<file path="src/rtl/approx_mul_pkg.sv">
// rtl/approx_mul_pkg.sv - shared types and parameter checks for the approximate multiplier
// Contents:
//   mode_e       : per-beat arithmetic mode (exact / approximate)
//   params_legal : elaboration-time legality check of the multiplier parameters
package approx_mul_pkg;

   typedef enum logic {
      MODE_EXACT  = 1'b0,
      MODE_APPROX = 1'b1
   } mode_e;

   function automatic bit params_legal(int w, int l, int k, int tag_w, int cnt_w);
      return (w >= 4) && (w <= 32) &&
             (l >= 0) && (l <= w) &&
             (k >= 0) && (k <= 2 * w - 1) &&
             (tag_w >= 1) && (cnt_w >= 1);
   endfunction

endpackage

</file>
<file path="src/rtl/approx_low_array.sv">
// rtl/approx_low_array.sv - combinational OR-compressed, column-truncated low partial-product array
// Ports:
//   x   : in,  low multiplier bits x[L-1:0] (one dummy bit when L=0)
//   y   : in,  multiplicand
//   low : out, LOW term (2W bits)
module approx_low_array
   import approx_mul_pkg::*;
#(
   parameter int W = 8,
   parameter int L = 6,
   parameter int K = 6,
   localparam int XW = (L > 0) ? L : 1
) (
   input  logic [XW-1:0]  x,
   input  logic [W-1:0]   y,
   output logic [2*W-1:0] low
);

   localparam int PW = 2 * W;
   // Keeps product columns K and above.
   localparam logic [PW-1:0] KMASK = {PW{1'b1}} << K;

   // Rows are taken in pairs; a pair is OR-ed instead of added, an odd
   // trailing row stands alone. Each contribution is truncated below K.
   always_comb begin
      logic [PW-1:0] pair;
      pair = '0;
      low  = '0;
      for (int j = 0; j < L; j += 2) begin
         pair = '0;
         for (int i = j; (i < j + 2) && (i < L); i++) begin
            if (x[i]) begin
               pair = pair | (PW'(y) << i);
            end
         end
         low = low + (pair & KMASK);
      end
   end

endmodule

</file>
<file path="src/rtl/approx_mul_pipe.sv">
// rtl/approx_mul_pipe.sv - 3-stage valid/ready approximate/exact unsigned multiplier
// Ports:
//   clk, rst_n            : clock, asynchronous active-low reset
//   in_valid/in_ready     : operand beat handshake
//   in_x, in_y            : multiplier, multiplicand (W bits)
//   in_approx, in_tag     : per-beat mode select and opaque tag
//   out_valid/out_ready   : result handshake
//   out_z, out_tag        : product (2W bits) and returned tag
//   out_approx            : mode the result was computed in
//   approx_cnt, cnt_clr   : saturating count of delivered approximate results, sync clear
module approx_mul_pipe
   import approx_mul_pkg::*;
#(
   parameter int W     = 8,
   parameter int L     = 6,
   parameter int K     = 6,
   parameter int TAG_W = 4,
   parameter int CNT_W = 16
) (
   input  logic               clk,
   input  logic               rst_n,
   input  logic               in_valid,
   output logic               in_ready,
   input  logic [W-1:0]       in_x,
   input  logic [W-1:0]       in_y,
   input  logic               in_approx,
   input  logic [TAG_W-1:0]   in_tag,
   output logic               out_valid,
   input  logic               out_ready,
   output logic [2*W-1:0]     out_z,
   output logic [TAG_W-1:0]   out_tag,
   output logic               out_approx,
   output logic [CNT_W-1:0]   approx_cnt,
   input  logic               cnt_clr
);

   localparam int PW = 2 * W;
   localparam int XW = (L > 0) ? L : 1;
   // Clearing the low L bits of x and multiplying equals (y * x[W-1:L]) << L,
   // and stays well-formed for L=0 and L=W.
   localparam logic [W-1:0]     HMASK   = {W{1'b1}} << L;
   localparam logic [CNT_W-1:0] CNT_MAX = '1;

   if (!params_legal(W, L, K, TAG_W, CNT_W)) begin : g_bad_params
      $error("approx_mul_pipe: illegal parameter combination");
   end

   // Global stall: every stage moves only when the output slot is free or drained.
   logic advance;
   assign advance  = !out_valid || out_ready;
   assign in_ready = advance;

   // S1: operand register
   logic             s1_valid;
   logic [W-1:0]     s1_x;
   logic [W-1:0]     s1_y;
   mode_e            s1_mode;
   logic [TAG_W-1:0] s1_tag;

   always_ff @(posedge clk or negedge rst_n) begin
      if (!rst_n) begin
         s1_valid <= 1'b0;
         s1_x     <= '0;
         s1_y     <= '0;
         s1_mode  <= MODE_EXACT;
         s1_tag   <= '0;
      end else if (advance) begin
         s1_valid <= in_valid;
         s1_x     <= in_x;
         s1_y     <= in_y;
         s1_mode  <= in_approx ? MODE_APPROX : MODE_EXACT;
         s1_tag   <= in_tag;
      end
   end

   // S2: partial products into HIGH and LOW
   logic [PW-1:0] low_term;
   logic [PW-1:0] high_term;

   approx_low_array #(
      .W (W),
      .L (L),
      .K (K)
   ) u_low (
      .x   (s1_x[XW-1:0]),
      .y   (s1_y),
      .low (low_term)
   );

   always_comb begin
      high_term = '0;
      if (s1_mode == MODE_APPROX) begin
         high_term = PW'(s1_y) * PW'(s1_x & HMASK);
      end else begin
         high_term = PW'(s1_y) * PW'(s1_x);
      end
   end

   logic             s2_valid;
   logic [PW-1:0]    s2_high;
   logic [PW-1:0]    s2_low;
   mode_e            s2_mode;
   logic [TAG_W-1:0] s2_tag;

   always_ff @(posedge clk or negedge rst_n) begin
      if (!rst_n) begin
         s2_valid <= 1'b0;
         s2_high  <= '0;
         s2_low   <= '0;
         s2_mode  <= MODE_EXACT;
         s2_tag   <= '0;
      end else if (advance) begin
         s2_valid <= s1_valid;
         s2_high  <= high_term;
         s2_low   <= (s1_mode == MODE_APPROX) ? low_term : '0;
         s2_mode  <= s1_mode;
         s2_tag   <= s1_tag;
      end
   end

   // S3: final addition into the output register
   always_ff @(posedge clk or negedge rst_n) begin
      if (!rst_n) begin
         out_valid  <= 1'b0;
         out_z      <= '0;
         out_tag    <= '0;
         out_approx <= 1'b0;
      end else if (advance) begin
         out_valid  <= s2_valid;
         out_z      <= s2_high + s2_low;
         out_tag    <= s2_tag;
         out_approx <= (s2_mode == MODE_APPROX);
      end
   end

   // Clear has priority over a same-cycle increment.
   always_ff @(posedge clk or negedge rst_n) begin
      if (!rst_n) begin
         approx_cnt <= '0;
      end else if (cnt_clr) begin
         approx_cnt <= '0;
      end else if (out_valid && out_ready && out_approx && (approx_cnt != CNT_MAX)) begin
         approx_cnt <= approx_cnt + 1'b1;
      end
   end

endmodule

</file>
<file path="config.mk">
export PLATFORM = asap7
export DESIGN_NAME = approx_mul_pipe
export DESIGN_NICKNAME = d
export VERILOG_FILES = /design/src/rtl/approx_mul_pkg.sv /design/src/rtl/approx_low_array.sv /design/src/rtl/approx_mul_pipe.sv
export SDC_FILE = /design/constraint.sdc
export NUM_CORES = 1
export LEC_CHECK = 0
export BUFFER_PORTS_ARGS = -buffer_cell BUFx2_ASAP7_75t_R
export CORE_MARGIN = 1
export CORE_UTILIZATION = 56
export CORNER = TC
export CTS_BUF_LIST = BUFx8_ASAP7_75t_R
export CTS_CLUSTER_DIAMETER = 30
export DETAILED_ROUTE_END_ITERATION = 10
export HOLD_SLACK_MARGIN = 8.0
export PLACE_DENSITY_LB_ADDON = 0.12
export SYNTH_ARGS = -nofsm -noshare
export SYNTH_HDL_FRONTEND = slang
export SYNTH_HIERARCHICAL = 1
export SYNTH_MINIMUM_KEEP_SIZE = 0
export SYNTH_SLANG_ARGS = --single-unit
export TNS_END_PERCENT = 50
</file>
<file path="constraint.sdc">
# times in ps, capacitances in fF
create_clock -name clk -period 705 [get_ports clk]
set_input_delay 70.5 -clock clk [delete_from_list [all_inputs] [get_ports clk]]
set_output_delay 70.5 -clock clk [all_outputs]
set_load 3 [all_outputs]
</file>
==> results.json, run 1 <==
{
  "status": "finished clean",
  "grt_pass1_vias": 6469,
  "ff2ff_setup_slack_ps": 22,
  "cap_violations": 0,
  "fmax_mhz": 1460,
  "seq_area_frac_synth": 0.339,
  "netlist_area_um2": 109,
  "static-leakage-power_nw": 82.9,
  "rows": 51,
  "grt_max_degree": 72,
  "postSynthCellCount": 817,
  "coreArea_um2": 192,
  "dr_wl_m4_um": 148,
  "cts_made_buffers": 9,
  "cp.arrival_ps": 721,
  "min_path_cells": 2,
  "syn_area_per_cell_um2": 0.134,
  "yosys-top-cells-area": "DFFASRHQNx1 34%, FAx1 9.9%, XNOR2x2 6.4%, INVx1 5.8%, NOR2x1 5.6%",
  "wire_per_inst_um": 1.75,
  "grt_pass1_wl_um": 3150,
  "worstHoldPathType": "primary input to flop",
  "final_cell_area_um2": 123,
  "min_period_over_period": 0.968,
  "clock_latency_ps": 57,
  "ant_nets": 0,
  "worstSetupStartpointType": "flop",
  "numClockSinks": 98,
  "final_max_slew_viol_count": 0,
  "grt_usage": 0.0916,
  "cts_tree": "built",
  "fp.dieH_um": 16.0,
  "synth.top_cell.area_share": 0.339,
  "rsz0062_at_grt": "false",
  "htree_num_levels": 3,
  "initial_core_util": 0.571,
  "clk_pin_slew_ps": 20,
  "cp.required_ps": 743,
  "vias": 7006,
  "ir_drop_uv": 3220,
  "setup_viol": 0,
  "r2r_cells": 23,
  "place_congestion": 0.535,
  "nets": 1052,
  "grt_overflow": 0,
  "num_antenna_cells": 0,
  "worst_pin_slew_ps": 233,
  "synth_cell_types": 49,
  "relSlewSlack": 0.271,
  "min_from": "cnt_clr",
  "fin_crit_ps": 683,
  "hold_viol": 0,
  "viasPerCell": 6.49,
  "cp-end-kind": "flop",
  "layout-drive-gt1-share": 0.321,
  "synth_top_area_cell": "DFFASRHQNx1",
  "placed_area_um2": 120,
  "finClkSkew_ps": 4.29,
  "place_ws_ps": 21.3,
  "syn2layout_area_growth_pct": 12.1,
  "wl_m3_um": 940,
  "dr.pass1.iters": 4,
  "synth-seq-cells": 98,
  "ioPinCount": 65,
  "synth.yosys.warnings": 33,
  "clockBufferDepth": 2,
  "r2r-end": "out_z[15]",
  "drt_first_iter_violations": 196,
  "drt-m2-wl_um": 776,
  "path_class": "flop to flop",
  "die_w_um": 16.0,
  "drc": 0,
  "r2r_start": "s2_low[0]",
  "port_buffers": 64,
  "post-route-worst-setup-slack_ps": 22.4,
  "drt_wl_total_um": 1890,
  "cp_max_fo": 2,
  "power_density_mw_per_mm2": 9330,
  "cts_root_buf": "BUFx8",
  "min_to": "approx_cnt[5]",
  "ys.flop_type": "DFFASRHQNx1",
  "synth_async_sr_flop_share": 1.00,
  "tns_ps": 0,
  "dieArea_um2": 255,
  "place_hpwl_um": 1470
}
## report_power, final
| part | internal (W) | switching, W | total (W) | leakage, nW |
|---|---|---|---|---|
| Combinational | 0.000402 | 0.000378 | 0.000780 | 63.8 |
| Sequential | 0.000207 | 0.0000450 | 0.000252 | 16.2 |
| Clock | 0.0000487 | 0.0000637 | 0.000112 | 2.87 |
| Total | 0.000658 | 0.000487 | 0.00114 | 82.9 |
## worst max-delay path by stage
stage / from / end / slack, ps
floorplan: s1_y[1] / s2_high[13] / 23
global placement: s2_low[0] / out_z[15] / 27
detailed placement: s2_low[0] / out_z[15] / 21
CTS: s2_low[0] / out_z[15] / 16
global route: s1_y[1] / s2_high[13] / 1
finish: s2_low[0] / out_z[15] / 22
## final cells by class
| cell class | instances | area, um^2 |
|---|---|---|
| inverter | 149 | 6.60 |
| timing repair buffer | 91 | 7.16 |
| clock inverter | 7 | 1.04 |
| clock buffer | 9 | 1.57 |
| tap | 102 | 2.97 |
| sequential | 98 | 37.1 |
| multi-input combinational | 518 | 61.6 |
| fill | 1057 | 69.1 |
| tie | 106 | 4.64 |
## kinds of logic after synthesis
kind of cell | Yosys count | share of synthesized area
simple gates | 223 | 0.186
fa+ha+maj | 78 | 0.129
xor+xnor | 68 | 0.101
buf+inv | 199 | 0.0970
compound gates | 149 | 0.147
flops | 98 | 0.339
other cells | 2 | 0.000799
## cells in the mapped netlist, types with 2 or more instances
master	count
INVx1	146
DFFASRHQNx1	98
NOR2x1	70
AO21x1	63
FAx1	53
AND2x2	51
XNOR2x2	44
BUFx2	42
AND3x1	26
MAJx2	25
NAND2x1	23
OA21x2	16
OR2x2	16
XOR2x2	16
AOI21x1	15
OA211x2	15
OR3x1	13
OAI21x1	12
AO22x1	9
XNOR2x1	8
OR4x1	5
BUFx4f	4
OR5x1	4
AND2x4	3
AO221x1	3
AO32x1	3
BUFx6f	3
INVx2	3
OA22x2	3
OAI22x1	3
AO22x2	2
NOR2x2	2
OR3x2	2
## per-layer routing
layer  share of wire  global-route usage  vias to the layer above
M5             0.015              0.0159                        0
M1                 -                   -                     2647
M7                 0                   0                        -
M4             0.078              0.0184                       34
M3              0.50               0.180                      296
M6                 0                   0                        0
M2              0.41               0.234                     4029
## flip-flops by register name (all words and copies together) (netlist names)
signal	count
s2_valid	1
s2_low	16
out_valid	1
s2_high	16
s1_tag	4
out_z	16
s1_x	8
s2_mode	1
s1_y	8
approx_cnt	16
s1_valid	1
s1_mode	1
out_approx	1
out_tag	4
s2_tag	4
## through the flow
step                hold slack, ps  instances  power [W]   util
floorplan                     49.3        921   0.000954      -
global placement              53.5       1063    0.00103  0.626
detailed placement            55.2       1063    0.00104  0.626
CTS                           27.3       1079    0.00115  0.639
global route                  26.6       1080    0.00119  0.640
finish                        28.7       1080    0.00114  0.640
## worst max-delay path: stages, from the launching register on
cell and delay, ps:
DFFASRHQNx1 62, OR2x2 29, FAx1 20, INVx1 24, FAx1 34, INVx1 17, MAJx2 30, MAJx2 32
MAJx2 30, MAJx2 29, INVx2 9, FAx1 16, INVx1 19, FAx1 31, MAJx2 40, MAJx2 29
FAx1 26, INVx1 16, MAJx2 30, MAJx2 29, FAx1 24, XNOR2x2 42, XNOR2x2 28, AO21x1 18
## placed cells by master (no fill, tap or decap), types with 3 or more instances in the layout
| cell type | synthesis | layout |
|---|---|---|
| FAx1 | 53 | 53 |
| DFFASRHQNx1 | 98 | 98 |
| XNOR2x2 | 44 | 44 |
| OR3x1 | 13 | 13 |
| OR2x2 | 16 | 16 |
| AOI21x1 | 15 | 15 |
| XOR2x2 | 16 | 16 |
| BUFx2 | 42 | 63 |
| OR5x1 | 4 | 4 |
| TIEHIx1 | 1 | 98 |
| XNOR2x1 | 8 | 8 |
| NAND2x1 | 23 | 23 |
| AND2x4 | 3 | 3 |
| AND3x1 | 26 | 26 |
| AO21x1 | 63 | 63 |
| AND2x2 | 51 | 51 |
| TIELOx1 | 1 | 8 |
| OA211x2 | 15 | 15 |
| OAI21x1 | 12 | 12 |
| MAJx2 | 25 | 25 |
| OA21x2 | 16 | 16 |
| OR4x1 | 5 | 5 |
| BUFx8 | 0 | 9 |
| BUFx3 | 1 | 26 |
| OA22x2 | 3 | 3 |
| INVx2 | 3 | 6 |
| AO32x1 | 3 | 3 |
| INVx1 | 146 | 144 |
| AO22x1 | 9 | 9 |
| AO221x1 | 3 | 3 |
| OAI22x1 | 3 | 3 |
| NOR2x1 | 70 | 70 |
## what timing repair did
item,4_1_cts,5_1_grt
setup buffers,0,1
setup endpoints to repair,0,1
hold buffers,0,0
gates resized for setup,0,1
(Power assumes the default switching activity.)
==> run 2, diff against run 1 <==
--- a/config.mk
+++ b/config.mk
@@ -13,7 +13,8 @@
 export CTS_CLUSTER_DIAMETER = 30
 export DETAILED_ROUTE_END_ITERATION = 10
 export HOLD_SLACK_MARGIN = 8.0
-export PLACE_DENSITY_LB_ADDON = 0.12
+export PLACE_DENSITY = 0.8
+export REMOVE_ABC_BUFFERS = 1
 export SYNTH_ARGS = -nofsm -noshare
 export SYNTH_HDL_FRONTEND = slang
 export SYNTH_HIERARCHICAL = 1
==> run 2 against run 1 <==
Against the previous run: clock power barely moved; utilization barely moved; worst setup slack improved by 4.0 ps; largest power group unchanged; highest routed layer unchanged; critical endpoint unchanged.
==> results.json, run 2 (synthesized netlist as in run 1, its figures left out) <==
{
  "status": "finished clean",
  "r2r-end": "out_z[15]",
  "ff2ff_setup_slack_ps": 26,
  "cp_cell_sequence": "OR2x2 > FAx1 > INVx1 > FAx1 > INVx1 > MAJx2 > MAJx2 > MAJx2 > MAJx2 > INVx1 > FAx1 > INVx1 > FAx1 > MAJx2 > MAJx2 > FAx1 > INVx1 > MAJx2 > MAJx2 > FAx1 > XNOR2x2 > XNOR2x2 > AO21x1",
  "cp.arrival_ps": 718,
  "wire_per_inst_um": 1.69,
  "hold_buffers": 0,
  "htree_num_levels": 3,
  "rows": 51,
  "final_max_slew_viol_count": 0,
  "grt_usage": 0.0902,
  "syn2layout_area_growth_pct": 12.1,
  "relSlewSlack": 0.436,
  "grt_pass1_vias": 6568,
  "initial_core_util": 0.571,
  "place_hpwl_um": 1400,
  "die_w_um": 16.0,
  "viasPerCell": 6.51,
  "worst_pin_slew_ps": 181,
  "finish.utilization": 0.640,
  "coreArea_um2": 192,
  "max_stage_delay_ps": 63,
  "port_buffers": 64,
  "cts_setup_buffers": 0,
  "switchingPower_w": 0.000486,
  "nets": 1055,
  "pwr-share-seq": 0.218,
  "clk_pin_slew_ps": 21,
  "r2r_cells": 23,
  "dieArea_um2": 255,
  "p_comb_frac": 0.685,
  "setup_viol": 0,
  "cts_made_buffers": 9,
  "hold_viol": 0,
  "slowest_stage": "DFFASRHQNx1",
  "worstHoldPathType": "primary input to asynchronous set/reset pin",
  "drt_wl_total_um": 1830,
  "rsz0062_at_grt": "true",
  "dr.pass1.iters": 4,
  "cp.required_ps": 745,
  "cap_violations": 0,
  "clock_latency_ps": 58,
  "fp.dieH_um": 16.0,
  "cts_tree": "built",
  "power_w": 0.00115,
  "final_common_cell": "INVx1",
  "num_antenna_cells": 0,
  "dp.cells": 1066,
  "ant_nets": 0,
  "grt_pass1_wl_um": 3100,
  "drt_first_iter_violations": 225,
  "cts_root_buf": "BUFx8",
  "power.clock.fraction": 0.097,
  "crit_top_cell": "MAJx2",
  "vias": 7052,
  "drc": 0,
  "numClockSinks": 98,
  "final_cell_mix": "146 x INVx1, 98 x DFFASRHQNx1, 98 x TIEHIx1, 70 x NOR2x1",
  "path_delay_family": "adder cells",
  "worstSetupStartpointType": "flop",
  "tns_ps": 0,
  "layout-drive-gt1-share": 0.321,
  "power_density_mw_per_mm2": 9370,
  "fmax_mhz": 1470,
  "fin_crit_ps": 679,
  "critPathBufInv": 5,
  "switching_share": 0.423,
  "static-leakage-power_nw": 83.0,
  "min_period_over_period": 0.963,
  "ioPinCount": 65,
  "cp_num_cells": 23,
  "place_congestion": 0.536,
  "internal_power_w": 0.000663,
  "cp_max_fo": 2,
  "finClkSkew_ps": 4.15,
  "ir_drop_uv": 3030,
  "grt_overflow": 0,
  "final_cells": 1083,
  "cp-end-kind": "flop",
  "clockBufferDepth": 2,
  "r2r_start": "s2_low[0]",
  "grt_max_degree": 68,
  "post_cts_resized": 0,
  "whs_ps": 28.1,
  "path_class": "flop to flop"
}
run 2: changes by cell type in the layout (fill, tap and decap cells not counted), sizes merged:
cell,previous run,this run
CKINVDC,2,1
BUF,100,103
INV,154,155
run 2: power groups by stage:
stage / clock network [W] / registers [W] / logic [W]
finish: 0.000112 / 0.000250 / 0.000787
global route: 0.000119 / 0.000254 / 0.000826
CTS: 0.000114 / 0.000251 / 0.000783
detailed placement: 0 / 0.000255 / 0.000780
global placement: 0 / 0.000254 / 0.000771
floorplan: 0 / 0.000260 / 0.000681
run 2: final cells by class:
cell class	instances	area [um^2]
inverters	149	6.59
multi-input cells	518	61.6
well taps	102	2.97
clock inverters	7	0.875
fillers	1040	69.1
flip-flops and latches	98	37.1
tie cells	106	4.64
repair buffers	94	7.30
clock buffers	9	1.57
run 2: per-layer routing:
layer	GRT usage	vias up	routed length, um
M4	0.0180	38	167
M7	0	-	0
M5	0.0206	0	34
M3	0.183	374	924
M1	-	2652	-
M2	0.219	3988	703
M6	0	0	0
run 2: through the flow:
step                      area, um^2  setup slack [ps]
after detailed placement         120              25.6
final                            123              26.4
after CTS                        123              22.2
after global placement           120              33.4
after global routing             123             -1.88
after floorplan                  110             -93.1
run 2: worst max path at each step:
stage               from          end  slack, ps
2_1_floorplan  out_valid  s2_high[14]        -93
3_3_place_gp   s2_low[0]    out_z[15]         33
3_5_place_dp   s2_low[0]    out_z[15]         26
4_1_cts        s2_low[0]    out_z[15]         22
5_1_grt          s1_y[2]  s2_high[13]         -2
6_report       s2_low[0]    out_z[15]         26
==> run 3, diff against run 2 <==
--- a/config.mk
+++ b/config.mk
@@ -5,15 +5,16 @@
 export SDC_FILE = /design/constraint.sdc
 export NUM_CORES = 1
 export LEC_CHECK = 0
+export ABC_AREA = 1
 export BUFFER_PORTS_ARGS = -buffer_cell BUFx2_ASAP7_75t_R
 export CORE_MARGIN = 1
-export CORE_UTILIZATION = 56
+export CORE_UTILIZATION = 57
 export CORNER = TC
 export CTS_BUF_LIST = BUFx8_ASAP7_75t_R
 export CTS_CLUSTER_DIAMETER = 30
 export DETAILED_ROUTE_END_ITERATION = 10
 export HOLD_SLACK_MARGIN = 8.0
-export PLACE_DENSITY = 0.8
+export PLACE_DENSITY = 0.81
 export REMOVE_ABC_BUFFERS = 1
 export SYNTH_ARGS = -nofsm -noshare
 export SYNTH_HDL_FRONTEND = slang
==> run 3 against run 2 <==
Against the previous run: maximum frequency rose by 5.8%; non-clock buffer count fell by 14; sequential share of layout area fell by 0.74 points; critical path type unchanged; cell area rose by 2.5%; first-iteration DRC count fell by 35%; utilization fell by 0.40 points; worst hold slack got worse by 15 ps; sequential cell count did not move; area after synthesis rose by 4.2%; clock skew rose by 0.13 ps; via count rose by 4.9%; highest routed layer unchanged; worst setup slack improved by 37 ps.
==> results.json, run 3 <==
{
  "dieArea_um2": 261,
  "grt_max_degree": 76,
  "synth_top_area_cell": "DFFASRHQNx1",
  "clockBufferDepth": 2,
  "cap_violations": 0,
  "cts_made_buffers": 9,
  "fp.dieH_um": 16.1,
  "place_hpwl_um": 1550,
  "layout-drive-gt1-share": 0.228,
  "cp.arrival_ps": 679,
  "post_cts_resized": 0,
  "power_density_mw_per_mm2": 10600,
  "num_antenna_cells": 0,
  "synth_commonest_cells": "171 x INVx1, 107 x NOR2x1, 98 x DFFASRHQNx1, 67 x AO21x1, 62 x AND2x2",
  "synth_async_sr_flop_share": 1.00,
  "tns_ps": 0,
  "fin_crit_ps": 642,
  "drc": 0,
  "setup_viol": 0,
  "crit_top_cell": "INVx1",
  "worstSetupStartpointType": "flop",
  "finClkSkew_ps": 4.28,
  "r2r-end": "s2_high[14]",
  "max_stage_delay_ps": 96,
  "cts_root_buf": "BUFx8",
  "dr.pass1.iters": 4,
  "ioPinCount": 65,
  "drt-m2-wl_um": 661,
  "r2r_start": "s1_y[2]",
  "cp-end-kind": "flop",
  "wl_m3_um": 996,
  "drt_wl_total_um": 1920,
  "power_w": 0.00133,
  "ys.flop_type": "DFFASRHQNx1",
  "final_common_cell": "INVx1",
  "rsz0062_at_grt": "false",
  "status": "finished clean",
  "min_period_over_period": 0.910,
  "rows": 52,
  "whs_ps": 13.1,
  "grt_usage": 0.0943,
  "netlist_area_um2": 114,
  "syn_area_per_cell_um2": 0.130,
  "grt_pass1_vias": 7050,
  "cp_cell_sequence": "NOR2x1 > FAx1 > INVx1 > FAx1 > INVx1 > FAx1 > INVx1 > FAx1 > XOR2x2 > INVx1 > NOR2x1 > AOI21x1 > OAI21x1 > OAI21x1 > INVx1 > OAI21x1 > AOI21x1 > OAI21x1 > AOI21x1",
  "synth-seq-cells": 98,
  "nets": 1102,
  "viasPerCell": 6.54,
  "cp_max_fo": 8,
  "vias": 7400,
  "hold_buffers": 0,
  "grt_pass1_wl_um": 3260,
  "coreArea_um2": 198,
  "cp.required_ps": 742,
  "port_buffers": 64,
  "ff2ff_setup_slack_ps": 63,
  "place_congestion": 0.554,
  "syn2layout_area_growth_pct": 10.3,
  "cts_setup_buffers": 0,
  "hold_viol": 0,
  "fmax_mhz": 1560,
  "ir_drop_uv": 3070,
  "numClockSinks": 98,
  "ant_nets": 0,
  "initial_core_util": 0.576,
  "dr_wl_m4_um": 226,
  "worst_pin_slew_ps": 255,
  "grt_overflow": 0,
  "final_cell_mix": "170 x INVx1, 107 x NOR2x1, 98 x DFFASRHQNx1, 98 x TIEHIx1, 67 x AO21x1",
  "seq_area_frac_synth": 0.326,
  "synth.yosys.warnings": 33,
  "r2r_cells": 19,
  "htree_num_levels": 3,
  "slowest_stage": "DFFASRHQNx1",
  "wire_per_inst_um": 1.70,
  "yosys-top-cells-area": "DFFASRHQNx1 33%, FAx1 9.5%, NOR2x1 8.2%, INVx1 6.6%, AO21x1 5.1%",
  "worstHoldPathType": "primary input to asynchronous set/reset pin",
  "synth.most_common_cell": "INVx1",
  "synth_cell_types": 39,
  "postSynthCellCount": 877,
  "path_class": "flop to flop",
  "drt_first_iter_violations": 147,
  "relSlewSlack": 0.202,
  "die_w_um": 16.1,
  "cts_tree": "built",
  "final_max_slew_viol_count": 0,
  "static-leakage-power_nw": 80.7,
  "clk_pin_slew_ps": 20,
  "synth.top_cell.area_share": 0.326,
  "clock_latency_ps": 57
}
-- run 3: through the flow --
| step | cell area (um^2) | setup WS, ps | util | cells |
|---|---|---|---|---|
| floorplan | 114 | 77.2 | - | 932 |
| detailed placement | 124 | 66.8 | 0.624 | 1116 |
| CTS | 126 | 64.8 | 0.636 | 1131 |
| global placement | 124 | 80.3 | 0.624 | 1116 |
| finish | 126 | 63.4 | 0.636 | 1131 |
| global route | 126 | 30.6 | 0.636 | 1131 |
-- run 3: worst max path at each step --
stage | startpoint | cells after the start | to | slack, ps
floorplan | s1_x[6] | 19 | s2_high[14] | 77
global placement | s1_y[2] | 19 | s2_high[14] | 80
detailed placement | s2_low[0] | 22 | out_z[15] | 67
CTS | s1_y[2] | 19 | s2_high[14] | 65
global route | s1_y[2] | 19 | s2_high[14] | 31
finish | s1_y[2] | 19 | s2_high[14] | 63
-- run 3: layout make-up --
type,count,area [um^2]
Tie cell,106,4.64
Timing Repair Buffer,80,6.08
Clock inverter,5,0.481
Fill cell,1103,72.1
Multi-Input combinational cell,553,64.9
Sequential cell,98,37.1
Tap cell,104,3.03
Inverter,175,7.73
Clock buffer,10,1.75
-- run 3: metal layers --
layer	GRT usage	up-vias	part of all wire
M7	0	-	0
M6	0	0	0
M5	0.0203	0	0.018
M4	0.0248	37	0.12
M3	0.198	434	0.52
M2	0.216	4113	0.34
M1	-	2816	-
-- run 3: kinds of logic after synthesis --
logic type	share of synthesized area
compound gates	0.211
buf+inv	0.104
xor+xnor	0.0694
other cells	0.000767
fa+ha+maj	0.0960
simple gates	0.192
flops	0.326
-- run 3: report_power, final --
part	internal, W	switching, W	total (W)
combinational	0.000422	0.000533	0.000955
sequential	0.000214	0.0000481	0.000263
clock	0.0000523	0.0000601	0.000112
-- run 3: critical path, delay by kind of cell (launching register included) --
kind	cells	cell delay (ps)
buf+inv	5	89
flops	1	96
fa+ha+maj	4	214
xor+xnor	1	47
simple gates	2	59
compound gates	7	114
